This run uses the IHP SG13G2 PDK with a modified .lib file. The gates' delay, capacitance and power values were changed, so the results differ from those of the original IHP SG13G2. The other PDK files (.lef, .gds, wire RC) are unchanged.

<file path="src/rtl/gray_codec_pkg.sv">
// Shared width constants and width-generic Gray conversion functions.
// Functions work on MAX_W-bit words; callers zero-extend inputs and truncate results.
package gray_codec_pkg;

  localparam int DEFAULT_N = 8;
  localparam int MAX_W     = 64;

  function automatic logic [MAX_W-1:0] bin_to_gray(input logic [MAX_W-1:0] bin);
    return bin ^ (bin >> 1);
  endfunction

  // Zero upper bits leave the running prefix at 0, so truncation is exact for any N <= MAX_W.
  function automatic logic [MAX_W-1:0] gray_to_bin(input logic [MAX_W-1:0] gray);
    logic [MAX_W-1:0] bin;
    logic             acc;
    bin = '0;
    acc = 1'b0;
    for (int i = MAX_W - 1; i >= 0; i--) begin
      acc    = acc ^ gray[i];
      bin[i] = acc;
    end
    return bin;
  endfunction

endpackage

</file>
<file path="src/rtl/gray_prefix_xor.sv">
// Combinational Gray-to-binary decoder: each binary bit is the XOR of all Gray bits at or above it.
module gray_prefix_xor import gray_codec_pkg::*; #(
  parameter int N = DEFAULT_N
) (
  input  logic [N-1:0] gray,
  output logic [N-1:0] bin
);

  logic acc;

  always_comb begin
    bin = '0;
    acc = 1'b0;
    for (int i = N - 1; i >= 0; i--) begin
      acc    = acc ^ gray[i];
      bin[i] = acc;
    end
  end

endmodule

</file>
<file path="src/rtl/gray_codec.sv">
// Registered Gray encoder and decoder with independent paths and a sticky round-trip self-check.
// N must lie in 1..MAX_W.
module gray_codec import gray_codec_pkg::*; #(
  parameter int N = DEFAULT_N
) (
  input  logic         clk,
  input  logic         rst_n,
  input  logic [N-1:0] bin_in,
  input  logic         bin_valid_in,
  output logic [N-1:0] gray_out,
  output logic         gray_valid_out,
  input  logic [N-1:0] gray_in,
  input  logic         gray_valid_in,
  output logic [N-1:0] bin_out,
  output logic         bin_valid_out,
  output logic         rt_err
);

  logic [N-1:0] dec_bin;
  logic [N-1:0] chk_bin;
  logic [N-1:0] src_q;

  gray_prefix_xor #(.N(N)) u_dec (
    .gray (gray_in),
    .bin  (dec_bin)
  );

  // Decodes the encoder's own registered output so it can be checked against its source word.
  gray_prefix_xor #(.N(N)) u_chk (
    .gray (gray_out),
    .bin  (chk_bin)
  );

  always_ff @(posedge clk or negedge rst_n) begin
    if (!rst_n) begin
      gray_out       <= '0;
      gray_valid_out <= 1'b0;
      src_q          <= '0;
    end else begin
      gray_valid_out <= bin_valid_in;
      if (bin_valid_in) begin
        gray_out <= N'(bin_to_gray(MAX_W'(bin_in)));
        src_q    <= bin_in;
      end
    end
  end

  always_ff @(posedge clk or negedge rst_n) begin
    if (!rst_n) begin
      bin_out       <= '0;
      bin_valid_out <= 1'b0;
    end else begin
      bin_valid_out <= gray_valid_in;
      if (gray_valid_in) begin
        bin_out <= dec_bin;
      end
    end
  end

  always_ff @(posedge clk or negedge rst_n) begin
    if (!rst_n) begin
      rt_err <= 1'b0;
    end else if (gray_valid_out && (chk_bin != src_q)) begin
      rt_err <= 1'b1;
    end
  end

endmodule

</file>
<file path="config.mk">
export PLATFORM = ihp-sg13g2
export DESIGN_NAME = gray_codec
export DESIGN_NICKNAME = d
export VERILOG_FILES = /design/src/rtl/gray_codec_pkg.sv /design/src/rtl/gray_prefix_xor.sv /design/src/rtl/gray_codec.sv
export SDC_FILE = /design/constraint.sdc
export NUM_CORES = 1
export LEC_CHECK = 0
export BUFFER_PORTS_ARGS = -buffer_cell sg13g2_buf_2
export CAP_MARGIN = 10
export CELL_PAD_IN_SITES_DETAIL_PLACEMENT = 1
export CELL_PAD_IN_SITES_GLOBAL_PLACEMENT = 1
export CORE_AREA = 18 18 97 100
export CTS_CLUSTER_DIAMETER = 150
export DETAILED_ROUTE_END_ITERATION = 10
export DIE_AREA = 0 0 115 118
export LIB_FILES = /design/modified/sg13g2_stdcell_typ_1p20V_25C.lib
export PLACE_DENSITY_LB_ADDON = 0.3
export SLEW_MARGIN = 25
export SYNTH_ARGS = -nofsm -noshare
export SYNTH_HDL_FRONTEND = slang
export SYNTH_SLANG_ARGS = --single-unit
</file>
<file path="constraint.sdc">
create_clock -name clk -period 1.07 [get_ports clk]
set_input_delay 0.214 -clock clk [delete_from_list [all_inputs] [get_ports clk]]
set_output_delay 0.214 -clock clk [all_outputs]
set_load 0.1 [all_outputs]
</file>
<file path="ihp-sg13g2_excerpts/config.mk">
# Excerpt of ihp-sg13g2/config.mk
# The design's config.mk overrides what is set with ?=.
export DONT_USE_CELLS += \
sg13g2_lgcp_1 \
sg13g2_sighold \
sg13g2_slgcp_1 \
sg13g2_dfrbp_2
export IO_PLACER_V ?= Metal2
export IO_PLACER_H ?= Metal3
export MIN_ROUTING_LAYER    ?= Metal2
export MAX_ROUTING_LAYER    ?= Metal5
</file>
<file path="ihp-sg13g2_excerpts/tech.lef">
# Excerpt of ihp-sg13g2/lef/sg13g2_tech.lef
LAYER Metal1
  TYPE ROUTING ;
  DIRECTION HORIZONTAL ;
  PITCH 0.42 ;
  WIDTH 0.16 ;
END Metal1
LAYER Metal2
  TYPE ROUTING ;
  DIRECTION VERTICAL ;
  PITCH 0.48 ;
  WIDTH 0.20 ;
END Metal2
LAYER Metal3
  TYPE ROUTING ;
  DIRECTION HORIZONTAL ;
  PITCH 0.42 ;
  WIDTH 0.20 ;
END Metal3
LAYER Metal4
  TYPE ROUTING ;
  DIRECTION VERTICAL ;
  PITCH 0.48 ;
  WIDTH 0.20 ;
END Metal4
LAYER Metal5
  TYPE ROUTING ;
  DIRECTION HORIZONTAL ;
  PITCH 0.42 ;
  WIDTH 0.20 ;
END Metal5
# Excerpt of ihp-sg13g2/lef/sg13g2_stdcell.lef
SITE CoreSite
  CLASS CORE ;
  SIZE 0.48 BY 3.78 ;
END CoreSite
</file>
<file path="ihp-sg13g2_excerpts/setRC.tcl">
# Excerpt of ihp-sg13g2/setRC.tcl
# Resistance in kohm and capacitance in pF, per um of wire. Final timing uses extracted values instead.
set_layer_rc -layer Metal2 -resistance 2.53519E-03 -capacitance 1.69121E-04
set_layer_rc -layer Metal3 -resistance 1.54329E-03 -capacitance 1.82832E-04
set_layer_rc -layer Metal4 -resistance 6.31424E-04 -capacitance 1.66454E-04
set_layer_rc -layer Metal5 -resistance 6.84051E-04 -capacitance 8.57431E-05
set_wire_rc -signal -resistance 2.07259E-03 -capacitance 1.73072E-04
set_wire_rc -clock -resistance 2.48603E-03 -capacitance 1.44812E-04
</file>
<file path="ihp-sg13g2_excerpts/modified/cells.lib">
/* modified .lib: these are not the original PDK's values */
/* An excerpt, not the whole library; the values are the modified ones that the flow read. It holds,
   for a selection of cell families, the type with the most instances after synthesis (run 1). Some
   cells of the worst setup path after synthesis (run 1) are included. Some of that path's arcs have
   their delay table, with only the index points near the path's slews and loads. Of an arc's
   conditions, only those that set its delay on the path are kept. Further tables are examples, with
   their first few index points only. Other cells, attributes and tables are omitted. */
/* /design/modified/sg13g2_stdcell_typ_1p20V_25C.lib (modified) */
library (sg13g2_stdcell_typ_1p20V_25C) {
  delay_model : table_lookup;
  capacitive_load_unit (1,pf);
  leakage_power_unit : "1pW";
  time_unit : "1ns";
  voltage_unit : "1V";
  nom_voltage : 1.2;
  power_lut_template (POWER_7x7ds1) {
    variable_1 : input_transition_time;
    variable_2 : total_output_net_capacitance;
  }
  lu_table_template (TIMING_DELAY_7x7ds1) {
    variable_1 : input_net_transition;
    variable_2 : total_output_net_capacitance;
  }
  power_lut_template (passive_POWER_7x1ds1) {
    variable_1 : input_transition_time;
  }
  cell (sg13g2_a21oi_1) {
    area : 9.072;
    cell_leakage_power : 77.8444;
    pin (Y) {
      direction : "output";
      function : "!((A1*A2)+B1)";
      max_capacitance : 0.3;
      timing () {
        related_pin : "A1";
        timing_sense : negative_unate;
        timing_type : combinational;
        cell_fall (TIMING_DELAY_7x7ds1) {
          index_1 ("0.0186, 0.0966");
          index_2 ("0.001, 0.0234");
          values ( \
            "0.0288257, 0.0980222", \
            "0.0501018, 0.12869" \
          );
        }
      }
    }
    pin (A1) {
      direction : "input";
      capacitance : 0.00340573;
    }
    pin (A2) {
      direction : "input";
      capacitance : 0.00344592;
    }
    pin (B1) {
      direction : "input";
      capacitance : 0.00325247;
    }
  }
  cell (sg13g2_a221oi_1) {
    area : 14.5152;
    pin (Y) {
      direction : "output";
      function : "!((A1*A2)+(B1*B2)+C1)";
      max_capacitance : 0.3;
      timing () {
        related_pin : "B2";
        timing_sense : negative_unate;
        timing_type : combinational;
        when : "(A1 * !A2 * B1 * !C1)";
        cell_rise (TIMING_DELAY_7x7ds1) {
          index_1 ("0.0186, 0.0966");
          index_2 ("0.001, 0.0234");
          values ( \
            "0.0783553, 0.224037", \
            "0.0994749, 0.246441" \
          );
        }
      }
    }
    pin (A1) {
      direction : "input";
      capacitance : 0.0033522;
    }
    pin (A2) {
      direction : "input";
      capacitance : 0.00339279;
    }
    pin (B1) {
      direction : "input";
      capacitance : 0.00330472;
    }
    pin (B2) {
      direction : "input";
      capacitance : 0.00341327;
    }
    pin (C1) {
      direction : "input";
      capacitance : 0.00322717;
    }
  }
  cell (sg13g2_buf_1) {
    area : 7.2576;
    cell_leakage_power : 59.5712;
    pin (X) {
      direction : "output";
      function : "A";
      max_capacitance : 0.3;
      timing () {
        related_pin : "A";
        timing_sense : positive_unate;
        timing_type : combinational;
        cell_rise (TIMING_DELAY_7x7ds1) {
          index_1 ("0.0186, 0.0966");
          index_2 ("0.001, 0.0234");
          values ( \
            "0.05318, 0.123387", \
            "0.0887825, 0.159674" \
          );
        }
      }
    }
    pin (A) {
      direction : "input";
      capacitance : 0.00181071;
    }
  }
  cell (sg13g2_dfrbpq_1) {
    area : 48.9888;
    cell_leakage_power : 408.413;
    pin (Q) {
      direction : "output";
      function : "IQ";
      max_capacitance : 0.3;
      timing () {
        related_pin : "CLK";
        timing_sense : non_unate;
        timing_type : rising_edge;
        cell_rise (TIMING_DELAY_7x7ds1) {
          index_1 ("0.0186, 0.0966");
          index_2 ("0.0648, 0.108");
          values ( \
            "0.266026, 0.360464", \
            "0.29597, 0.390471" \
          );
        }
      }
    }
    pin (CLK) {
      direction : "input";
      capacitance : 0.00216035;
      internal_power () {
        rise_power (passive_POWER_7x1ds1) {
          index_1 ("0.0186, 0.0966");
          values ( \
            "0.0104945, 0.0101275" \
          );
        }
      }
    }
    pin (D) {
      direction : "input";
      capacitance : 0.0011073;
    }
    pin (RESET_B) {
      direction : "input";
      capacitance : 0.00396759;
    }
    ff (IQ,IQN) {
      clear : "RESET_B'";
      clocked_on : "CLK";
      next_state : "D";
    }
  }
  cell (sg13g2_inv_1) {
    area : 5.4432;
    cell_leakage_power : 49.7725;
    pin (Y) {
      direction : "output";
      function : "!(A)";
      max_capacitance : 0.3;
      timing () {
        related_pin : "A";
        timing_sense : negative_unate;
        timing_type : combinational;
        cell_rise (TIMING_DELAY_7x7ds1) {
          index_1 ("0.0186, 0.0966, 0.174");
          index_2 ("0.001, 0.0234");
          values ( \
            "0.0158348, 0.0653706", \
            "0.0306717, 0.0980818", \
            "0.0380837, 0.123993" \
          );
        }
      }
    }
    pin (A) {
      direction : "input";
      capacitance : 0.00318287;
    }
  }
  cell (sg13g2_mux2_1) {
    area : 18.144;
    cell_leakage_power : 152.73;
    pin (X) {
      direction : "output";
      function : "(!S*A0)+(S*A1)";
      max_capacitance : 0.3;
      internal_power () {
        related_pin : "S";
        rise_power (POWER_7x7ds1) {
          index_1 ("0.0186, 0.0966, 0.174");
          index_2 ("0.001, 0.0234, 0.039");
          values ( \
            "0.00571837, 0.00595814, 0.00597547", \
            "0.00566082, 0.00588844, 0.00592523", \
            "0.00564116, 0.00582418, 0.00586299" \
          );
        }
      }
    }
    pin (A0) {
      direction : "input";
      capacitance : 0.00216883;
    }
    pin (A1) {
      direction : "input";
      capacitance : 0.00225;
    }
    pin (S) {
      direction : "input";
      capacitance : 0.00393924;
    }
  }
  cell (sg13g2_mux2_2) {
    area : 19.9584;
    pin (X) {
      direction : "output";
      function : "(!S*A0)+(S*A1)";
      max_capacitance : 0.6;
      timing () {
        related_pin : "S";
        timing_sense : negative_unate;
        timing_type : combinational;
        when : "(A0 * !A1)";
        cell_fall (TIMING_DELAY_7x7ds1) {
          index_1 ("0.0966, 0.174, 0.3294, 0.6408");
          index_2 ("0.001, 0.0468");
          values ( \
            "0.166253, 0.23406", \
            "0.184577, 0.252217", \
            "0.210929, 0.278532", \
            "0.249391, 0.316867" \
          );
        }
      }
    }
    pin (A0) {
      direction : "input";
      capacitance : 0.00216222;
    }
    pin (A1) {
      direction : "input";
      capacitance : 0.00224271;
    }
    pin (S) {
      direction : "input";
      capacitance : 0.0039329;
    }
  }
  cell (sg13g2_nand3_1) {
    area : 9.072;
    cell_leakage_power : 47.9516;
    pin (Y) {
      direction : "output";
      function : "!(A*B*C)";
      max_capacitance : 0.3;
      timing () {
        related_pin : "A";
        timing_sense : negative_unate;
        timing_type : combinational;
        cell_rise (TIMING_DELAY_7x7ds1) {
          index_1 ("0.0186, 0.0966, 0.174");
          index_2 ("0.001, 0.0234");
          values ( \
            "0.0297176, 0.103689", \
            "0.0571813, 0.153547", \
            "0.0708093, 0.193167" \
          );
        }
      }
    }
    pin (A) {
      direction : "input";
      capacitance : 0.00239021;
    }
    pin (B) {
      direction : "input";
      capacitance : 0.00249788;
    }
    pin (C) {
      direction : "input";
      capacitance : 0.00247271;
    }
  }
  cell (sg13g2_nor2_1) {
    area : 7.2576;
    cell_leakage_power : 50.5833;
    pin (Y) {
      direction : "output";
      function : "!(A+B)";
      max_capacitance : 0.3;
      timing () {
        related_pin : "A";
        timing_sense : negative_unate;
        timing_type : combinational;
        cell_rise (TIMING_DELAY_7x7ds1) {
          index_1 ("0.0186, 0.0966");
          index_2 ("0.001, 0.0234");
          values ( \
            "0.0453037, 0.18675", \
            "0.0708594, 0.220363" \
          );
        }
      }
    }
    pin (A) {
      direction : "input";
      capacitance : 0.00249336;
    }
    pin (B) {
      direction : "input";
      capacitance : 0.00239363;
    }
  }
  cell (sg13g2_o21ai_1) {
    area : 9.072;
    cell_leakage_power : 73.4512;
    pin (Y) {
      direction : "output";
      function : "!((A1+A2)*B1)";
      max_capacitance : 0.3;
      timing () {
        related_pin : "A1";
        timing_sense : negative_unate;
        timing_type : combinational;
        cell_rise (TIMING_DELAY_7x7ds1) {
          index_1 ("0.0186, 0.0966, 0.174");
          index_2 ("0.001, 0.0234, 0.039");
          values ( \
            "0.0447838, 0.14983, 0.221759", \
            "0.0638834, 0.171541, 0.24366", \
            "0.0763023, 0.190123, 0.262505" \
          );
        }
      }
    }
    pin (A1) {
      direction : "input";
      capacitance : 0.00289953;
    }
    pin (A2) {
      direction : "input";
      capacitance : 0.00287292;
    }
    pin (B1) {
      direction : "input";
      capacitance : 0.00276028;
    }
  }
  cell (sg13g2_or3_1) {
    area : 12.7008;
    cell_leakage_power : 85.3461;
    pin (X) {
      direction : "output";
      function : "(A+B+C)";
      max_capacitance : 0.3;
      timing () {
        related_pin : "A";
        timing_sense : positive_unate;
        timing_type : combinational;
        cell_rise (TIMING_DELAY_7x7ds1) {
          index_1 ("0.0186, 0.0966, 0.174");
          index_2 ("0.001, 0.0234");
          values ( \
            "0.0477717, 0.0978258", \
            "0.0780271, 0.128373", \
            "0.0985969, 0.149751" \
          );
        }
      }
    }
    pin (A) {
      direction : "input";
      capacitance : 0.00204944;
    }
    pin (B) {
      direction : "input";
      capacitance : 0.00199683;
    }
    pin (C) {
      direction : "input";
      capacitance : 0.00189843;
    }
  }
  cell (sg13g2_xnor2_1) {
    area : 14.5152;
    cell_leakage_power : 126.599;
    pin (Y) {
      direction : "output";
      function : "!(A^B)";
      max_capacitance : 0.3;
      timing () {
        related_pin : "B";
        timing_sense : non_unate;
        timing_type : combinational;
        cell_rise (TIMING_DELAY_7x7ds1) {
          index_1 ("0.0966, 0.174, 0.3294, 0.6408, 1.263");
          index_2 ("0.001, 0.0234");
          values ( \
            "0.0822286, 0.235683", \
            "0.101574, 0.273042", \
            "0.127757, 0.338443", \
            "0.163318, 0.438689", \
            "0.208557, 0.576054" \
          );
        }
      }
      internal_power () {
        related_pin : "B";
        rise_power (POWER_7x7ds1) {
          index_1 ("0.0186, 0.0966");
          index_2 ("0.001, 0.0234");
          values ( \
            "0.00906831, 0.00903062", \
            "0.00868392, 0.00886364" \
          );
        }
      }
    }
    pin (A) {
      direction : "input";
      capacitance : 0.00522826;
    }
    pin (B) {
      direction : "input";
      capacitance : 0.00473213;
    }
  }
}
</file>
The following results are with the modified .lib, not the original.
# Word-level counts from Yosys, hierarchy flattened
# Index checks and enable logic that the tools add are counted.
[classes]
eq_ne = 1
n_reduce_logical = 1
n_bitwise = 15
[op_table]
columns = ["operator", "n"]
rows = [
  ["$xor A1 B1 Y1", 14],
  ["$ne A8 B8 Y1", 1],
  ["$xor A8 B7 Y8", 1],
  ["$logic_and A1 B1 Y1", 1],
]
[totals]
register_bits = 27
out_inout_bits = 19

# Depth between registers and ports, before layout
# Gate-level depths: netlist (run 1).
[logic_depth]
word_depth = 9
depth_mapped = 6
mapped_depth_nobuf = 5

# By module
# From an unflattened synthesis (run 1), not the netlist that was laid out.
[unflattened]
cells_unflattened = 111
area_unflattened_um2 = 2375.0
[modules_own_cells]
columns = ["mod", "cells_each", "seq_area_each_um2", "instances", "area_each_um2"]
rows = [
  ["gray_codec", 79, 1273.7, 1, 1975.9],
  ["gray_prefix_xor", 16, 0.0, 2, 199.6],
]

# Worst setup path after synthesis (run 1)
# OpenSTA, ideal clock, no wires.
[synth_path]
path_type = "flip-flop to flip-flop"
from = "register gray_out[6]"
to = "register rt_err"
stages_incl_launch_ff = 6
required_ps = 974
synth_period_minus_slack_ps = 1253
setup_ps = 96
path_slack_ps = -183
t_arrival_ps = 1158
path_cell_list = "dfrbpq_1 > xnor2_1 > xnor2_1 > mux2_2 > a221oi_1 > a21oi_1"
[synth_via]
elab_chain_len = 9
[synth_lines]
columns = ["item", "line_no", "source"]
rows = [
  ["start: declaration", "gray_codec.sv:10", "output logic [N-1:0] gray_out,"],
  ["start signal: assignment", "gray_codec.sv:42", "gray_out <= N'(bin_to_gray(MAX_W'(bin_in)));"],
  ["$xor A1 B1 Y1 *", "gray_prefix_xor.sv:15", "acc = acc ^ gray[i];"],
  ["$xor A1 B1 Y1 (6 in a row)", "gray_prefix_xor.sv:15", ""],
  ["$ne A8 B8 Y1 *", "gray_codec.sv:63", "end else if (gray_valid_out && (chk_bin != src_q)) begin"],
  ["$logic_and A1 B1 Y1 *", "gray_codec.sv:63", ""],
  ["end signal: assignment", "gray_codec.sv:62", "rt_err <= 1'b0;"],
  ["end signal: assignment", "gray_codec.sv:64", "rt_err <= 1'b1;"],
  ["end: declaration", "gray_codec.sv:16", "output logic rt_err"],
]
# Every way passes the cells marked *; elsewhere a longest branch is shown, timed or not.
# A chain may end at the register's enable or synchronous reset.

# Final worst setup path (run 1)
# Ends and elaborated chain as after synthesis.

# Use of the excerpt's cells after synthesis (run 1)
[synth_cells_by_type]
columns = ["lib_cell", "n", "total_area_um2"]
rows = [
  ["dfrbpq_1", 26, 1273.7],
  ["xnor2_1", 17, 246.8],
  ["nor2_1", 15, 108.9],
  ["a21oi_1", 13, 117.9],
  ["mux2_1", 9, 163.3],
  ["nand3_1", 7, 63.5],
  ["buf_1", 6, 43.5],
  ["mux2_2", 5, 99.8],
  ["o21ai_1", 3, 27.2],
  ["or3_1", 2, 25.4],
  ["a221oi_1", 1, 14.5],
  ["inv_1", 1, 5.4],
  ["other types (12)", 34, 380.9],
  ["total", 139, 2570.9],
]

# Cell delays on the worst setup path before layout (run 1)
# OpenSTA, ideal clock, no wires.
[synth_path_start]
path_type = "flip-flop to flip-flop"
launch_clk_at_ns = 0.0000
[synth_path_arcs]
columns = ["lib_cell", "arc", "edge_in_out", "in_slew_ns", "fanout", "load_cap_pF", "cell_delay_ns", "t_out_ns"]
rows = [
  ["dfrbpq_1", "CLK to Q", "rise to rise", 0.0000, 3, 0.1072, 0.3516, 0.3516],
  ["xnor2_1", "B to Y", "rise to rise", 0.3469, 2, 0.0095, 0.2111, 0.5627],
  ["xnor2_1", "B to Y", "rise to rise", 0.1727, 6, 0.0205, 0.2501, 0.8128],
  ["mux2_2", "S to X", "rise to fall", 0.2483, 1, 0.0033, 0.2006, 1.0135],
  ["a221oi_1", "B2 to Y", "fall to rise", 0.0328, 1, 0.0034, 0.0977, 1.1111],
  ["a21oi_1", "A1 to Y", "rise to fall", 0.0820, 1, 0.0011, 0.0465, 1.1577],
]
[synth_capture]
t_arrival_ns = 1.1577
required_ns = 0.9745
path_slack_ns = -0.1832

The following results are with the modified .lib, not the original.
==> qor.txt, run 1 <==
Synth Instances: 139
Routed Metal4 length: 61 um
Detailed Routing Iterations Pass 1: 4
flops & latches, synth: 26
commonest non-fill, non-tap cells in the layout: buf_2, dfrbpq_1, xnor2_1
multiplexer share of the synthesized area: 10.2%
Worst-Skew Late Latency: 200 ps
hold slack: 182 ps
Hold Path Class: primary input to register
pins over their fanout limit: 0
xor-xnor portion of the synthesized cell area: 13.0%
busiest layer in global routing: Metal2
CP arrival: 1110 ps
CTS tree: built
CTS Buffer Depth: 2
DRC: 0
Final Wtd Congestion: 0.506
gr usage total: 5.23%
drt initial violations: 48
min cycle time layout: 1000 ps
total grt overflow: 0
tap cell count: 0
final setup skew: 2.01 ps
# fillers: 433
share of layout cells above drive strength 1: 29.2%
Power Density: 782 mW/mm^2
max_slew headroom: 89.8%
Area contributors post-synth: dfrbpq_1, xnor2_1, mux2_1
number of global-route vias before repair: 1195
final wirelength: 4.92 mm
fmax: 996 MHz
Cell variety after synth: 24
Die Span Y: 118 um
Compound-Gate Fraction of Synth Area: 8.54%
Metal2 usage: 15.0%
Ys Warns: 1
Num CTS Buffers: 5
Die Footprint: 0.0136 sq mm
first-pass GRT wire length: 7.85 mm
clk slew on worst S/H paths: 40 ps
post-synthesis sequential area ratio: 49.5%
Setup-failing EPs final: 0
Setup Crit Path Kind: register to register
Cell Area, Placed: 0.00296 sq mm
core box area: 0.00625 sq mm
clock root cell: buf_4
CP startpoint kind: register
vias per cell: 5.98
Least-Margin Pin Slew: 255 ps
drt wl/cell: 25.6 um
simple-gate share of the synthesized area: 16.8%
VDD IR-drop max: 3.34 mV
crit path max fanout: 5
area of the multi-input gates: 0.00125 sq mm
Die X: 115 um
final instance area: 0.00307 sq mm
Metal3 Usage GRT: 6.76%
top-area cell type share of the netlist area: 49.5%
syn_nets: 159
dominant cell type by area after synthesis: dfrbpq_1
Hold Vio Cnt, Final: 0
starting density of the core: 41.1%
Final Slew Violations: 0
GR Util Metal4: 0%
leak pwr: 113 nW
CP required: 1180 ps
initial antenna violation count: 0
Area Overhead vs Synth: 19.5%
syn_area_per_cell: 18.5 sq um
Setup crit end kind: register
hpwl dp: 4.08 mm
Ports: 39
number of routed nets with antenna violations: 0
leading cell type in the layout, fill and taps excluded: buf_2
Tcrit/Tclk final: 93.9%
CTS sink count: 26
wire length on Metal2: 3.10 mm
status: finished clean
largest family of logic cells by synthesized area: simple AND/OR/NAND/NOR gates
synthesized area: 0.00257 sq mm
diode count: 0
Layout Nets: 212
H-tree depth: 2
register area: 0.00128 sq mm
DR WL Metal3: 1.76 mm
Placement Rows: 21
IO buf count: 38
# Max-Cap Violations: 0
largest net degree at the start of global routing: 9
routed via count: 1148
## registers in the layout (all words and copies together) (netlist names)
signal and flops:
bin_out 8, gray_out 8, src_q 7, bin_valid_out 1, gray_valid_out 1, rt_err 1
## cells in the mapped netlist
cell type  instances
dfrbpq_1          26
xnor2_1           17
nor2_1            15
a21oi_1           13
mux2_1             9
nand3_1            7
buf_1              6
nand2b_1           6
xor2_1             6
mux2_2             5
nand3b_1           5
a21o_1             3
nand2_1            3
o21ai_1            3
a22oi_1            2
nand4_1            2
nor4_1             2
or2_1              2
or3_1              2
a221oi_1           1
inv_1              1
nor2b_1            1
nor3_1             1
or3_2              1
## what timing repair did
item                                    CTS  global route
endpoints found under the setup margin    0             1
setup buffers                             0             3
gates resized for setup                   0             0
hold buffers                              0             0
## logic make-up after synthesis
group                     count (synthesis)
and+or+nand+nor                          47
AOI/OAI and AO/OA                        22
DFF                                      26
muxes                                    14
xor gates and xnor gates                 23
buffers and inverters                     7
## stage by stage
step                TNS (ps)  util, %  power (W)  instances  setup slack [ps]
floorplan              -14.7        -    0.00194        139             -14.7
global placement           0     47.4    0.00208        182               106
detailed placement         0     47.4    0.00210        182              27.4
CTS                        0     48.8    0.00242        189              18.1
global route           -1.95     49.2    0.00251        192             -1.95
finish                     0     49.2    0.00240        192              65.7
## final timing paths
path	slack (ps)	start	end	depth (start not counted)
setup / recovery	70	gray_out[6]	rt_err	7
hold / removal	180	bin_in[3]	src_q[3]	3
setup reg to reg	70	gray_out[6]	rt_err	7
hold reg to reg	250	bin_out[6]	bin_out[6]	2
max in group asynchronous	600	rst_n	gray_out[0]	2
min in group asynchronous	210	rst_n	bin_out[5]	1
## layer usage
metal	share of wire [%]	vias up
Metal4	1.2	0
Metal5	0	-
Metal2	63	523
Metal1	-	614
Metal3	36	11
## area by class of cell
type | count | share of cell area (%)
Sequential cell | 26 | 41.7
Multi-Input combinational cell | 106 | 40.6
Timing Repair Buffer | 52 | 14.6
Clock buffer | 7 | 2.95
Inverter | 1 | 0.177
## report_power, final
| group | switching, W | internal (W) |
|---|---|---|
| clock network | 0.000170 | 0.000139 |
| registers | 0.0000466 | 0.00135 |
| logic | 0.000495 | 0.000205 |
| total | 0.000712 | 0.00169 |
## worst max-delay path, stage by stage, from the launching register on
cell and delay (ps):
dfrbpq_2 160, xnor2_1 140, xnor2_1 130, buf_2 110, buf_1 80, or3_2 130, a221oi_1 110, a21oi_1 60
Power figures use the tool's default switching activity.
==> run 2, diff against run 1 <==
--- a/config.mk
+++ b/config.mk
@@ -5,14 +5,15 @@
 export SDC_FILE = /design/constraint.sdc
 export NUM_CORES = 1
 export LEC_CHECK = 0
+export ABC_AREA = 1
 export BUFFER_PORTS_ARGS = -buffer_cell sg13g2_buf_2
 export CAP_MARGIN = 10
 export CELL_PAD_IN_SITES_DETAIL_PLACEMENT = 1
 export CELL_PAD_IN_SITES_GLOBAL_PLACEMENT = 1
-export CORE_AREA = 18 18 97 100
+export CORE_AREA = 18 18 100 103
 export CTS_CLUSTER_DIAMETER = 150
 export DETAILED_ROUTE_END_ITERATION = 10
-export DIE_AREA = 0 0 115 118
+export DIE_AREA = 0 0 118 121
 export LIB_FILES = /design/modified/sg13g2_stdcell_typ_1p20V_25C.lib
 export PLACE_DENSITY_LB_ADDON = 0.3
 export SLEW_MARGIN = 25
The following results are with the modified .lib, not the original.
==> run 2 against run 1 <==
Effect of this change:
- the run now ends with setup timing unresolved
- die area grew 5.2%
- worst setup slack worse by 84 ps
- highest routed layer unchanged
- worst hold slack worse by 34 ps
- total power is 1.7% lower
- final cell count is 39% higher
- flip-flop and latch count stayed put
- critical path depth up 4
- combinational power shrank 6.4%
- routed wire length grew 6.3%
- sequential share of layout area down 3.8 points
- maximum frequency is 7.7% lower
==> qor.txt, run 2 <==
# fillers: 522 (was 433)
Die Span Y: 121 um (was 118 um)
final setup skew: 7.56 ps (was 2.01 ps)
syn_nets: 210 (was 159)
failing checks: setup timing
Tcrit/Tclk final: 102% (was 93.9%)
total grt overflow: 0 (unchanged)
Ys Warns: 1 (unchanged)
gr usage total: 5.43% (was 5.23%)
tap cell count: 0 (unchanged)
Area contributors post-synth: dfrbpq_1, o21ai_1, a21oi_1 (was dfrbpq_1, xnor2_1, mux2_1)
number of global-route vias before repair: 1484 (was 1195)
largest net degree at the start of global routing: 9 (unchanged)
max_slew headroom: 90.6% (was 89.8%)
leading cell type in the layout, fill and taps excluded: o21ai_1 (was buf_2)
Worst-Skew Late Latency: 210 ps (was 200 ps)
initial antenna violation count: 0 (unchanged)
final wirelength: 5.24 mm (was 4.92 mm)
CP required: 1170 ps (was 1180 ps)
Setup Crit Path Kind: register to register (unchanged)
leak pwr: 115 nW (was 113 nW)
final worst slack: -17.9 ps (was 65.7 ps)
top-area cell type share of the netlist area: 47.6% (was 49.5%)
dominant cell type by area after synthesis: dfrbpq_1 (unchanged)
clk slew on worst S/H paths: 40 ps (about the same)
main flop type after synthesis: dfrbpq_1 (unchanged)
core box area: 0.00679 sq mm (was 0.00625 sq mm)
drt initial violations: 77 (was 48)
flops & latches, synth: 26 (unchanged)
IO buf count: 38 (unchanged)
dpl ws: -85.4 ps (was 27.4 ps)
drt wl/cell: 19.6 um (was 25.6 um)
RSZ-0062 raised after global routing: true
Post-Layout Cell Count: 267 (was 192)
Final Wtd Congestion: 0.487 (was 0.506)
CP startpoint kind: register (unchanged)
Layout Nets: 286 (was 212)
Area Overhead vs Synth: 26.2% (was 19.5%)
syn_area_per_cell: 14.1 sq um (was 18.5 sq um)
min cycle time layout: 1090 ps (was 1000 ps)
Min-Delay Path Depth: 1 (was 3)
worst r2r path cells: 11 (was 7)
Synth Instances: 190 (was 139)
vias per cell: 5.18 (was 5.98)
crit path max fanout: 5 (unchanged)
Placement Rows: 22 (was 21)
commonest non-fill, non-tap cells in the layout: o21ai_1, buf_2, buf_1 (was buf_2, dfrbpq_1, xnor2_1)
Cell variety after synth: 16 (was 24)
post-synthesis sequential area ratio: 47.6% (was 49.5%)
Die X: 118 um (was 115 um)
first-pass GRT wire length: 8.72 mm (was 7.85 mm)
Inst Count DP: 255 (was 182)
CTS tree: built (unchanged)
status: finished with violations (was finished clean)
Hold Path Class: primary input to register (unchanged)
Num CTS Buffers: 5 (unchanged)
fmax: 919 MHz (was 996 MHz)
CTS Buffer Depth: 2 (unchanged)
DRC: 0 (unchanged)
Cell Area, Placed: 0.00323 sq mm (was 0.00296 sq mm)
CTS sink count: 26 (unchanged)
Post-synth top cells: o21ai_1, inv_1, dfrbpq_1 (was dfrbpq_1, xnor2_1, nor2_1)
routed via count: 1382 (was 1148)
final instance area: 0.00337 sq mm (was 0.00307 sq mm)
# Max-Cap Violations: 0 (unchanged)
starting density of the core: 39.4% (was 41.1%)
VDD IR-drop max: 4.24 mV (was 3.34 mV)
clock root cell: buf_4 (unchanged)
share of layout cells above drive strength 1: 22.8% (was 29.2%)
Die Footprint: 0.0143 sq mm (was 0.0136 sq mm)
number of routed nets with antenna violations: 0 (unchanged)
Least-Margin Pin Slew: 235 ps (was 255 ps)
Finished Core Util: 49.7% (was 49.2%)
Routed Metal4 length: 10 um (was 61 um)
top-count cell post-synth: o21ai_1 (was dfrbpq_1)
diode count: 0 (unchanged)
DR WL Metal3: 2.00 mm (was 1.76 mm)
Detailed Routing Iterations Pass 1: 4 (unchanged)
Setup crit end kind: register (unchanged)
H-tree depth: 2 (unchanged)
synthesized area: 0.00267 sq mm (was 0.00257 sq mm)
Hold Vio Cnt, Final: 0 (unchanged)
Final Slew Violations: 0 (unchanged)
CP arrival: 1190 ps (was 1110 ps)
wire length on Metal2: 3.23 mm (was 3.10 mm)
biggest regs: bin_out: 8 flops, gray_out: 8 flops, src_q: 7 flops (unchanged)
pins over their fanout limit: 0 (unchanged)
hpwl dp: 4.35 mm (was 4.08 mm)
Power Density: 700 mW/mm^2 (was 782 mW/mm^2)
Ports: 39 (unchanged)
Setup-failing EPs final: 1 (was 0)
run 2: layout make-up:
cell class / count / area (sq um) / area share (%)
timing repair buffer: 74 / 608 / 18.0
clock buffer: 8 / 98.0 / 2.90
inverter: 35 / 192 / 5.70
sequential: 26 / 1280 / 37.9
multi-input combinational: 124 / 1200 / 35.5
run 2: layer usage:
metal | GRT usage (%) | vias to the layer above | part of all wire [%]
Metal5 | 0 | - | 0
Metal4 | 0 | 0 | 0.19
Metal3 | 7.24 | 5 | 38
Metal2 | 15.7 | 570 | 62
Metal1 | - | 807 | -
run 2: per-stage QoR:
step / TNS [ps] / hold slack, ps / power [W]
after CTS: -0.413 / 137 / 0.00238
after detailed placement: -243 / 209 / 0.00205
final: -17.9 / 148 / 0.00236
after floorplan: -37.4 / 213 / 0.00187
after global placement: -22.5 / 203 / 0.00204
after global routing: -150 / 139 / 0.00248
run 2: worst paths after layout:
path / start / endpoint / slack (ps)
worst min register to register: rt_err / rt_err / 210
min in group asynchronous: rst_n / bin_out[0] / 200
worst max register to register: gray_out[7] / rt_err / -20
worst min-delay path: bin_valid_in / gray_valid_out / 150
max in group asynchronous: rst_n / bin_out[6] / 610
worst max-delay path: gray_out[7] / rt_err / -20
run 2: kinds of logic (layout without fill, tap and decap cells):
family                 Yosys count  after routing  share of synthesized area [%]
flip-flops                      26             26                           47.6
AND/OR/NAND/NOR                 30             30                           8.55
XOR/XNOR                         7              7                           3.80
multiplexers                     3              3                           2.04
AO/OA/AOI/OAI                   84             84                           29.4
buffers and inverters           40            117                           8.55
run 2: timing repair:
item	4_1_cts	5_1_grt
pin swaps	9	10
setup buffers	2	2
cloned	0	0
hold buffers	0	0
setup endpoints to repair	1	2
gates resized for setup	2	3
run 2: critical path, stage by stage, from the launching register on:
cell	delay, ps
dfrbpq_2	170
and2_2	80
o21ai_1	150
a21oi_2	80
o21ai_1	140
a21oi_2	70
buf_1	80
o21ai_1	60
a21oi_1	60
o21ai_1	30
nor2b_1	40
o21ai_1	50
run 2: report_power, final:
| part | total (W) | internal (W) | switching [W] |
|---|---|---|---|
| Sequential | 0.00139 | 0.00134 | 0.0000463 |
| Combinational | 0.000655 | 0.000154 | 0.000501 |
| Clock | 0.000319 | 0.000146 | 0.000174 |
| Total | 0.00236 | 0.00164 | 0.000721 |
